### config.mk
export PLATFORM = ihp-sg13g2
export DESIGN_NAME = im_boot_loader
export DESIGN_NICKNAME = d
export VERILOG_FILES = /design/src/rtl/mips_boot_pkg.sv /design/src/rtl/byte_packer.sv /design/src/rtl/im_boot_loader.sv
export SDC_FILE = /design/constraint.sdc
export NUM_CORES = 1
export LEC_CHECK = 0
export BUFFER_PORTS_ARGS = -buffer_cell sg13g2_buf_2
export CAP_MARGIN = 20
export CORE_ASPECT_RATIO = 1.25
export CORE_UTILIZATION = 44
export DETAILED_ROUTE_END_ITERATION = 16
export PLACE_DENSITY = 0.66
export SLEW_MARGIN = 5
export SYNTH_ARGS = -nofsm -noshare
export SYNTH_HDL_FRONTEND = slang
export SYNTH_SLANG_ARGS = --single-unit
### constraint.sdc
create_clock -name clk -period 3.6 [get_ports clk]
set_clock_uncertainty 0.05 [all_clocks]
set_input_delay 0.54 -clock clk [delete_from_list [all_inputs] [get_ports clk]]
set_output_delay 0.54 -clock clk [all_outputs]
set_load 0.02 [all_outputs]
### src/rtl/mips_boot_pkg.sv
// Shared definitions for the instruction-memory boot loader: state codes,
// default frame marker and header size.
package mips_boot_pkg;

    typedef enum logic [2:0] {
        SYNC   = 3'd0,
        LEN_HI = 3'd1,
        LEN_LO = 3'd2,
        DATA   = 3'd3,
        CSUM   = 3'd4,
        RUN    = 3'd5,
        ERR    = 3'd6
    } boot_state_t;

    localparam logic [7:0] SYNC_BYTE_DEF = 8'hA5;
    localparam int         HDR_LEN       = 3;

endpackage

### src/rtl/byte_packer.sv
// Big-endian 4-byte assembler: the first byte of a word lands in [31:24].
// word_out/word_valid are combinational so the 4th byte is usable on its own edge.
module byte_packer (
    input  logic        clk,
    input  logic        rst,
    input  logic [7:0]  byte_in,
    input  logic        byte_en,
    input  logic        clear,
    output logic [31:0] word_out,
    output logic        word_valid
);

    logic [1:0]  r_cnt;
    logic [23:0] r_sh;

    always_ff @(posedge clk or posedge rst) begin
        if (rst) begin
            r_cnt <= 2'd0;
            r_sh  <= 24'd0;
        end else if (clear) begin
            r_cnt <= 2'd0;
            r_sh  <= 24'd0;
        end else if (byte_en) begin
            r_cnt <= r_cnt + 2'd1;
            r_sh  <= {r_sh[15:0], byte_in};
        end
    end

    assign word_out   = {r_sh, byte_in};
    assign word_valid = byte_en && !clear && (r_cnt == 2'd3);

endmodule

### src/rtl/im_boot_loader.sv
// Framed byte-stream loader for instruction memory; holds the core in reset
// until a checksum-verified image has been written.
module im_boot_loader
    import mips_boot_pkg::*;
#(
    parameter int         ADDR_W    = 10,
    parameter logic [7:0] SYNC_BYTE = SYNC_BYTE_DEF
) (
    input  logic              clk,
    input  logic              rst,
    input  logic              in_valid,
    input  logic [7:0]        in_data,
    output logic              in_ready,
    output logic              im_we,
    output logic [ADDR_W-1:0] im_addr,
    output logic [31:0]       im_wdata,
    output logic              cpu_rst,
    output logic              load_done,
    output logic              load_err,
    output logic [ADDR_W:0]   words_loaded
);

    localparam logic [16:0]   CAP   = 17'(1) << ADDR_W;
    localparam logic [ADDR_W:0] ONE = (ADDR_W+1)'(1);

    boot_state_t      r_state;
    logic [7:0]       r_len_hi;
    logic [ADDR_W:0]  r_len;
    logic [7:0]       r_xor;

    logic             w_acc;
    logic [16:0]      w_len_new;
    logic             w_last;
    logic [31:0]      w_word;
    logic             w_word_valid;

    assign w_acc     = in_valid && in_ready;
    assign w_len_new = {1'b0, r_len_hi, in_data};
    // words_loaded has already counted every earlier word: the next word needs 4 more bytes
    assign w_last    = ((words_loaded + ONE) == r_len);

    byte_packer u_packer (
        .clk        (clk),
        .rst        (rst),
        .byte_in    (in_data),
        .byte_en    (w_acc && (r_state == DATA)),
        .clear      (r_state != DATA),
        .word_out   (w_word),
        .word_valid (w_word_valid)
    );

    always_ff @(posedge clk or posedge rst) begin
        if (rst) begin
            r_state      <= SYNC;
            r_len_hi     <= 8'd0;
            r_len        <= '0;
            r_xor        <= 8'd0;
            in_ready     <= 1'b0;
            im_we        <= 1'b0;
            im_addr      <= '0;
            im_wdata     <= 32'd0;
            cpu_rst      <= 1'b1;
            load_done    <= 1'b0;
            load_err     <= 1'b0;
            words_loaded <= '0;
        end else begin
            im_we <= 1'b0;
            if (im_we) begin
                im_addr      <= im_addr + ADDR_W'(1);
                words_loaded <= words_loaded + ONE;
            end
            if (r_state != RUN && r_state != ERR)
                in_ready <= 1'b1;

            case (r_state)
                SYNC: if (w_acc && in_data == SYNC_BYTE) r_state <= LEN_HI;
                LEN_HI: if (w_acc) begin
                    r_len_hi <= in_data;
                    r_state  <= LEN_LO;
                end
                LEN_LO: if (w_acc) begin
                    r_len <= w_len_new[ADDR_W:0];
                    if (w_len_new > CAP) begin
                        r_state  <= ERR;
                        in_ready <= 1'b0;
                        load_err <= 1'b1;
                    end else if (w_len_new == 17'd0) begin
                        r_state <= CSUM;
                    end else begin
                        r_state <= DATA;
                    end
                end
                DATA: if (w_acc) begin
                    r_xor <= r_xor ^ in_data;
                    if (w_word_valid) begin
                        im_wdata <= w_word;
                        im_we    <= 1'b1;
                        if (w_last) r_state <= CSUM;
                    end
                end
                CSUM: if (w_acc) begin
                    in_ready <= 1'b0;
                    if (in_data == r_xor) begin
                        r_state   <= RUN;
                        cpu_rst   <= 1'b0;
                        load_done <= 1'b1;
                    end else begin
                        r_state  <= ERR;
                        load_err <= 1'b1;
                    end
                end
                RUN, ERR: in_ready <= 1'b0;
                default: begin
                    r_state  <= ERR;
                    in_ready <= 1'b0;
                    load_err <= 1'b1;
                end
            endcase
        end
    end

endmodule

==> impl_metrics.tcl, run 1 <==
set metrics [dict create \
    status "finished with violations" \
    violations "fanout limit" \
    clk_latency_ns 0.37 \
    synth.area.top_cells "dfrbpq_1 (59%), mux2_1 (11%), nand2_1 (5.8%)" \
    fill_cells 1132 \
    cp_data_required_time_ns 3.78 \
    fp.dieArea_um2 33200 \
    ir_drop_mv 5.22 \
    htree_num_levels 5 \
    first_pass_iters 4 \
    cts_buffers 49 \
    grt_max_degree 17 \
    maxCapViolations 0 \
    yosysTopAreaCell "dfrbpq_1" \
    tritoncts "done" \
    synth_warnings 1 \
    syn_area_per_cell_um2 20.6 \
    cts_buffer_depth 3 \
    setup_ws_ns 1.77 \
    syn_area_um2 9500 \
    grt_pass1_wl_um 26000 \
    critPathKind "flop to flop" \
    ant_nets 0 \
    finalSetupViolCount 0 \
    n_antenna_cell 0 \
    die_y_um 199 \
    io_pins 69 \
    finalCritPeriodShare_pct 50.7 \
    yosysSeqAreaShare_pct 58.8 \
    hold_violations 0 \
    wirelength_um 16400 \
    syn_nets 471 \
    r2r_slack_ns 1.77 \
    viasPerCell 6.16 \
    worstHoldEndpoint "r_xor[3]" \
    cp-startpoint "words_loaded[3]" \
    io_buffers 68 \
    fin_tns_setup_ns 0 \
    reg2reg_depth 8 \
    slew_violations 0 \
    tightest_slew_ns 0.907 \
    cts_setup_buffers 0 \
    power_density_nw_per_um2 315 \
    cp.arrival_ns 2.01 \
    num_rows 43 \
    maxSlewHeadroom_pct 63.8 \
    placed_cells 531 \
    grt_setup_unrepaired "no" \
    synth_top_cell_area_share_pct 58.8 \
    final.min_clock_period_ns 1.83 \
    drcViolationCount 0 \
    taps 0 \
    hold_path.class "flop to flop" \
    layout_commonest_cell "dfrbpq_1" \
    fp.coreArea_um2 21300 \
    total_leakage_power_nw 693 \
    fmax_mhz 547 \
    r2r-start "words_loaded[3]" \
    busiest_layer "Metal2" \
    cp-end-kind "flop" \
    grt_pass1_vias 3848 \
    hpwl_um 11600 \
    final_layout_size_suffix_gt1_share_pct 20.0 \
    overflow 0 \
    layout_common_cells "dfrbpq_1 (114), nand2_1 (76), buf_2 (68)" \
    globalplace.congestion 0.499 \
    cts_repair_resize_count 0 \
    ys_ff_latch 114 \
    critPathLaunchType "flop" \
    vias 3661 \
    cts_hold_buf 0 \
    nets 593 \
    wl_per_cell_um 27.7 \
    grt.total_usage_pct 6.90 \
    start_util_pct 44.6 \
    clkSinkCount 114 \
    root_buffer "buf_8" \
    use_metal4_pct 0.154 \
    clkTransAtPathRegs_ns 0.02 \
    use_metal2_pct 17.9 \
    antenna_found_initial 0 \
    area_growth_pct 21.7 \
    hold_path_depth 1 \
    syn_inst 460 \
    hold_start "r_xor[3]" \
    reg2reg_to "r_state[0]" \
    drv_fanout 1 \
    ys_types 28 \
    instances_no_fill 594 \
    gr-usage-metal3_pct 10.5 \
    drtIter0Drc 196 \
    fin_hold_ws_ns 0.234 \
    pre_cts_ws_ns 1.57 \
    die_x_um 166 \
    cp_max_fo 7 \
]
cell usage after synthesis (all sizes together):
cell type,instances
dfrbpq,114
nand2,76
mux2,56
buf,36
xnor2,33
a21oi,32
nor2,15
xor2,15
inv,12
nand3,10
nor4,10
o21ai,9
nor3,8
and3,6
and2,5
nand4,5
a221oi,4
nand2b,4
nand3b,4
a21o,3
a22oi,1
nor2b,1
or4,1
cell type report:
cell class / instances / area [um^2] / share of cell area (%)
Sequential cell: 114 / 5580 / 48.3
Multi-Input combinational cell: 298 / 3430 / 29.6
Clock inverter: 14 / 76.2 / 0.659
Clock buffer: 49 / 1500 / 13.0
Inverter: 12 / 65.3 / 0.565
Timing Repair Buffer: 107 / 900 / 7.79
metal layers:
layer   wire length, um  vias up
Metal5                0        -
Metal4              341        0
Metal3             7210       53
Metal2             8890     1710
Metal1                -     1898
state kept, by name (all words and copies together) (netlist names):
| signal | flops |
|---|---|
| u_packer.r_sh | 24 |
| im_addr | 10 |
| r_len | 11 |
| u_packer.r_cnt | 2 |
| r_state | 3 |
| load_done | 1 |
| im_wdata | 32 |
| im_we | 1 |
| r_len_hi | 8 |
| load_err | 1 |
| r_xor | 8 |
| in_ready | 1 |
| cpu_rst | 1 |
| words_loaded | 11 |
cell families (layout without fill, tap and decap cells):
family | after synthesis | in the layout | share of synthesized area [%]
compound gates | 49 | 49 | 5.04
buf+inv | 48 | 182 | 5.12
mux | 56 | 56 | 10.7
simple gates | 145 | 145 | 13.0
flops | 114 | 114 | 58.8
xor+xnor | 48 | 48 | 7.34
report_power, final:
group	internal, mW	switching (mW)	total, mW
sequential	1.72	0.00215	1.72
combinational	0.0182	0.0516	0.0698
clock	1.33	0.523	1.85
worst max-delay path, stage by stage, from the launching register on:
cell      delay (ns)
dfrbpq_1        0.20
buf_1           0.16
nand4_1         0.24
nor3_2          0.23
mux2_1          0.21
nand2b_1        0.10
a221oi_1        0.19
a221oi_1        0.17
mux2_1          0.17
worst max path at each step:
stage / endpoint / slack (ns) / cells past startpoint
finish: r_state[0] / 1.77 / 8
global placement: r_state[0] / 1.65 / 8
CTS: r_state[0] / 1.77 / 8
global route: r_state[0] / 1.65 / 8
floorplan: cpu_rst / 0.85 / 1
detailed placement: r_len_hi[7] / 1.57 / 4
stage by stage:
| stage | area, um^2 | utilization [%] | power (mW) |
|---|---|---|---|
| 2_1_floorplan | 9500 | - | 1.78 |
| 3_3_place_gp | 9980 | 46.8 | 1.80 |
| 3_5_place_dp | 9980 | 46.8 | 1.80 |
| 4_1_cts | 11600 | 54.3 | 3.65 |
| 5_1_grt | 11600 | 54.3 | 3.74 |
| 6_report | 11600 | 54.3 | 3.64 |
(Power assumes the default switching activity.)
==> run 2: changes to the inputs <==
ABC_AREA = 1   (was default)
PLACE_DENSITY = 0.69   (was 0.66)
clock period = 1.5 ns   (was 3.6 ns; I/O delays follow)
==> run 2 against run 1 <==
Effect of this change: the flow finishes with violations (fanout limit, setup timing); worst hold slack got worse by 0.21 ns; clock power rose by 140%; area after synthesis down 3.6%; sequential share of layout area down 1.4 points; non-clock buffer count increased by 53; total power is 140% higher; synthesized cell count rose by 16%; flip-flop and latch count did not move; die area down 2.9%; global-route usage rose by 0.63 points; largest power group unchanged; highest routed layer unchanged.
==> impl_metrics.tcl, run 2 <==
set metrics [dict create \
    status "finished with violations" \
    top_register "im_wdata" \
    wl_per_cell_um 23.6 \
    grt_pass1_wl_um 27900 \
    tritoncts "done" \
    syn_area_per_cell_um2 17.1 \
    yosysTopAreaCell "dfrbpq_1" \
    critPathLaunchType "flop" \
    fill_cells 1064 \
    synth_warnings 1 \
    layout_commonest_cell "dfrbpq_1" \
    clk_latency_ns 0.37 \
    vias 4129 \
    area_growth_pct 30.1 \
    synth_common_cells "dfrbpq_1 (114), nand2_1 (112), o21ai_1 (87)" \
    final.min_clock_period_ns 1.54 \
    cp_max_fo 4 \
    violations "fanout limit, setup timing" \
    hold_start "in_data[7]" \
    cp.arrival_ns 1.73 \
    critPathKind "flop to flop" \
    drv_fanout 1 \
    layout_common_cells "dfrbpq_1 (111), nand2_1 (108), o21ai_1 (87)" \
    ys_types 24 \
    yosysMostFrequentCell "dfrbpq_1" \
    total_leakage_power_nw 621 \
    cts_buffer_depth 3 \
    start_util_pct 44.8 \
    cp_data_required_time_ns 1.69 \
    cts_buffers 49 \
    pre_cts_ws_ns -0.0364 \
    crit_end "r_state[0]" \
    largest_register_ffs 32 \
    io_pins 69 \
    fp.dieArea_um2 32200 \
    finalCritPeriodShare_pct 103 \
    grt.total_usage_pct 7.53 \
    ant_nets 0 \
    grt_max_degree 17 \
    taps 0 \
    first_pass_iters 4 \
    synth.area.top_cells "dfrbpq_1 (61%), nand2_1 (8.9%), o21ai_1 (8.6%)" \
    fmax_mhz 649 \
    antenna_found_initial 0 \
    die_y_um 196 \
    tightest_slew_ns 0.296 \
    num_rows 42 \
    hold_violations 0 \
    io_buffers 68 \
    die_x_um 164 \
    hpwl_um 12500 \
    syn_area_um2 9160 \
    ir_drop_mv 8.71 \
    grt_setup_unrepaired "yes" \
    fp.coreArea_um2 20400 \
    maxSlewHeadroom_pct 88.2 \
    multi_input_area_um2 3060 \
    fin_hold_ws_ns 0.0249 \
    grt_pass1_vias 4303 \
    register_area_um2 5590 \
    setup_ws_ns -0.0412 \
    syn_nets 546 \
    wirelength_um 17300 \
    maxCapViolations 0 \
    reg.largest.list "im_wdata: 32 flops, u_packer.r_sh: 24 flops" \
    cts_hold_buf 0 \
    cp-end-kind "flop" \
    reg2reg_to "r_state[0]" \
    fin_util_pct 58.3 \
    r2r-start "words_loaded[1]" \
    root_buffer "buf_8" \
    cp-startpoint "words_loaded[1]" \
    clkTransAtPathRegs_ns 0.02 \
    slew_violations 0 \
    reg2reg_depth 14 \
    nets 732 \
    drcViolationCount 0 \
    synth_top_cell_area_share_pct 61.0 \
    power_density_nw_per_um2 723 \
    finalSetupViolCount 4 \
    ys_ff_latch 114 \
    overflow 0 \
    viasPerCell 5.63 \
    synth_flop_cell "dfrbpq_1" \
    n_antenna_cell 0 \
    drtIter0Drc 257 \
    htree_num_levels 5 \
    r2r_slack_ns -0.04 \
    hold_path.class "input port to flop" \
    final_layout_size_suffix_gt1_share_pct 20.3 \
    syn_inst 535 \
    globalplace.congestion 0.500 \
    yosysSeqAreaShare_pct 61.0 \
    clkSinkCount 114 \
]
run 2: worst min-delay path by stage:
stage          cells after the start               end  slack (ns)
2_1_floorplan                      2       r_len_hi[6]        0.22
3_3_place_gp                       1          load_err        0.22
3_5_place_dp                       1        im_addr[9]        0.22
4_1_cts                            3  u_packer.r_sh[7]       0.007
5_1_grt                            3  u_packer.r_sh[7]        0.01
6_report                           3  u_packer.r_sh[7]        0.02
run 2: logic make-up after synthesis:
kind of cell	after synthesis	share of synthesized area [%]
xor+xnor	25	3.96
flops	114	61.0
compound gates	101	10.0
buf+inv	87	6.02
mux	7	1.39
simple gates	201	17.6
run 2: layout make-up:
class	count	area share [%]
sequential	114	46.9
clock buffer	49	12.6
multi-input combinational	334	25.7
inverter	62	2.86
clock inverter	14	0.640
timing repair buffer	160	11.2
run 2: per-layer routing:
| metal | global-route usage, % | routed length (um) |
|---|---|---|
| Metal2 | 19.2 | 9640 |
| Metal3 | 11.5 | 7200 |
| Metal4 | 0.0965 | 468 |
| Metal5 | 0 | 0 |
run 2: worst max-delay path, stage by stage, from the launching register on:
cell	delay (ns)
dfrbpq_2	0.19
nand2_2	0.06
nor3_2	0.11
nand4_1	0.15
nor2_2	0.12
nand3_1	0.14
buf_1	0.11
nand3_1	0.05
nand3_1	0.08
nor2b_1	0.06
nand2_1	0.07
nand2_2	0.06
nand2_2	0.06
nand2_1	0.05
nand2_1	0.05
run 2: repair_timing:
action | in CTS | in global routing
endpoints found under the setup margin | 5 | 11
resized for setup | 8 | 13
setup buffers | 17 | 5
pin swaps | 8 | 12
run 2: where the power goes:
| part | switching [mW] | total, mW | internal (mW) |
|---|---|---|---|
| Combinational | 0.0709 | 0.0979 | 0.0269 |
| Clock | 1.24 | 4.42 | 3.18 |
| Sequential | 0 | 4.09 | 4.09 |
| Total | 1.31 | 8.61 | 7.30 |
run 2: metrics by stage:
step	total power, mW	std cells	area, um^2	TNS [ns]
finish	8.61	733	11900	-0.119
global route	8.85	733	11900	-0.649
CTS	8.66	728	11800	-0.00852
detailed placement	4.22	648	10100	-0.0810
global placement	4.22	648	10100	-0.0405
floorplan	4.17	535	9160	-0.244
==> run 3: changes to the inputs <==
GPL_ROUTABILITY_DRIVEN = 1   (was default)
SYNTH_HIERARCHICAL = 1   (was default)
==> run 3 against run 2 <==
Effect of this change: the run still ends with fanout limit, setup timing unresolved; design area fell by 0.75%; area after synthesis increased by 0.67%; final cell count fell by 7.0%; clock power barely moved; worst setup slack lost 0.18 ns; non-clock buffer count decreased by 20; clock-buffer cell count rose by 1; flip-flop and latch count stayed put; sequential share of layout area up 0.34 points; critical path type unchanged; critical endpoint is now r_state[1]; largest cell class unchanged.
==> impl_metrics.tcl, run 3 <==
set metrics [dict create \
    nets 680 \
    die_x_um 164 \
    design_area_um2 11800 \
    io_pins 69 \
    critPathMostFrequentCell "nand2_2" \
    cp_data_required_time_ns 1.69 \
    finalCritPeriodShare_pct 114 \
    synth-simple-area-share_pct 15.8 \
    yosysTopAreaCell "dfrbpq_1" \
    dr_wl_metal3_um 6770 \
    drt-metal2-wl_um 9120 \
    ys_ff_latch 114 \
    cts_hold_buf 0 \
    cts_buffer_depth 3 \
    clkTransAtPathRegs_ns 0.02 \
    vias 3920 \
    start_util_pct 45.0 \
    largest_register_ffs 32 \
    instances_no_fill 682 \
    syn_area_per_cell_um2 18.4 \
    top_register "im_wdata" \
    maxCapViolations 0 \
    critPathSlowestCell "dfrbpq_2" \
    synth_xor_area_share_pct 3.62 \
    synth_compound_area_share_pct 5.81 \
    io_buffers 68 \
    synth_top_cell_area_share_pct 60.6 \
    ys_types 26 \
    antenna_found_initial 0 \
    grt_setup_unrepaired "yes" \
    final_layout_size_suffix_gt1_share_pct 21.3 \
    layout_common_cells "dfrbpq_1 (112), nand2_1 (94), inv_1 (71), buf_2 (71), buf_1 (65)" \
    yosysSeqAreaShare_pct 60.6 \
    synth_common_cells "dfrbpq_1 (114), nand2_1 (97), inv_1 (59)" \
    fmax_mhz 582 \
    viasPerCell 5.75 \
    final.min_clock_period_ns 1.72 \
    wl_metal4_um 278 \
    fin_hold_ws_ns 0.0459 \
    tightest_slew_ns 0.267 \
    synth_warnings 4 \
    setup_ws_ns -0.217 \
    wl_per_cell_um 23.7 \
    maxSlewHeadroom_pct 89.3 \
    drv_fanout 1 \
    syn_inst 501 \
    drcViolationCount 0 \
    fp.coreArea_um2 20500 \
    slew_violations 0 \
    hpwl_um 11800 \
    yosysMostFrequentCell "dfrbpq_1" \
    clk_latency_ns 0.36 \
    power_density_nw_per_um2 743 \
    hold_path.class "input port to flop" \
    critPathLaunchType "flop" \
    total_leakage_power_nw 636 \
    finalSetupViolCount 3 \
    first_pass_iters 4 \
    ir_drop_mv 9.42 \
    syn_area_um2 9220 \
    drtIter0Drc 192 \
    hold_violations 0 \
    worstPathCellList "nand2_2 -> nor2_2 -> inv_2 -> nor2_2 -> nand2_2 -> nor3_2 -> nand2_2 -> nor2_2 -> nand3_1 -> nor2_1 -> nand2_1 -> nor2_1 -> nand2_1 -> nor2_2 -> nand2_2 -> nor2_2 -> nand3_1 -> nand2_2 -> nand2_2 -> nand2_1 -> nand2_1" \
    layout_commonest_cell "dfrbpq_1" \
    synth_mux_area_share_pct 8.27 \
    die_y_um 197 \
    root_buffer "buf_8" \
    violations "fanout limit, setup timing" \
    cp.arrival_ns 1.91 \
    critPathKind "flop to flop" \
    cts_buffers 49 \
    grt_pass1_wl_um 25700 \
    clkSinkCount 114 \
    ant_nets 0 \
    synth_flop_cell "dfrbpq_1" \
    postPlaceCellArea_um2 10200 \
    reg.largest.list "im_wdata: 32 flops, u_packer/r_sh: 24 flops" \
    n_antenna_cell 0 \
    placed_cells 613 \
    overflow 0 \
    synth_comb_area_leader "simple AND/OR/NAND/NOR gates" \
    wirelength_um 16200 \
    tritoncts "done" \
    grt_pass1_vias 3948 \
    num_rows 42 \
    area_growth_pct 28.3 \
    taps 0 \
    fin_tns_setup_ns -0.599 \
    cp_max_fo 4 \
    htree_num_levels 5 \
    cp-end-kind "flop" \
    grt_max_degree 17 \
    syn_nets 512 \
    grt.total_usage_pct 6.93 \
    fp.dieArea_um2 32400 \
    globalplace.congestion 0.507 \
    status "finished with violations" \
    synth.area.top_cells "dfrbpq_1 (61%), mux2_1 (8.3%), nand2_1 (7.6%)" \
    max_stage_delay_ns 0.19 \
]
-- run 3: report_power, final --
part	total (mW)	internal [mW]	switching [mW]
Clock	4.39	3.19	1.21
Combinational	0.228	0.0743	0.154
Sequential	4.16	4.15	0.0101
Total	8.78	7.41	1.37
-- run 3: critical path: cells and delay by family (launching register included) --
family	cells	cell delay [ns]
AND/OR/NAND/NOR	20	1.31
flip-flops	1	0.19
buffers and inverters	1	0.05
-- run 3: metal layers --
metal   global-route usage (%)  vias up  share of wire, %
Metal1                       -     2076                 -
Metal2                    18.0     1779                56
Metal3                    10.4       65                42
Metal4                       0        0               1.7
Metal5                       0        -                 0
-- run 3: path summary, 6_finish.rpt --
kind / start / endpoint / slack (ns) / depth (start not counted)
max in group asynchronous: rst / im_wdata[27] / 0.80 / 4
min in group asynchronous: rst / r_xor[0] / 0.13 / 2
max: r_state[0] / r_state[1] / -0.22 / 21
min: in_data[4] / u_packer/r_sh[4] / 0.05 / 3
min reg2reg: u_packer/r_sh[16] / u_packer/r_sh[16] / 0.24 / 2
max reg2reg: r_state[0] / r_state[1] / -0.22 / 21
-- run 3: timing repair --
item                                    CTS  global route
setup buffers                             4             1
endpoints found under the setup margin    3             3
gates resized for setup                   1             7
cloned                                    0             0
pin swaps                                 2             4
endpoints found under the hold margin     0             0
-- run 3: area by class of cell --
class	count	area (um^2)
clock buffers	50	1510
clock inverters	14	76.2
fillers	1039	8680
inverters	60	332
multi-input cells	304	3120
flip-flops and latches	114	5590
repair buffers	140	1190
-- run 3: logic make-up (layout without fill, tap and decap cells) --
group,count (synthesis),in the layout
buf+inv,83,264
simple gates,180,180
flops,114,114
mux,42,42
xor+xnor,23,23
compound gates,59,59
-- run 3: through the flow --
| stage | power [mW] | util (%) | worst slack [ns] |
|---|---|---|---|
| final | 8.78 | 57.7 | -0.217 |
| after floorplan | 4.32 | - | -0.332 |
| after detailed placement | 4.41 | 49.6 | -0.213 |
| after global routing | 9.00 | 57.7 | -0.405 |
| after global placement | 4.40 | 49.6 | -0.173 |
| after CTS | 8.81 | 57.5 | -0.203 |
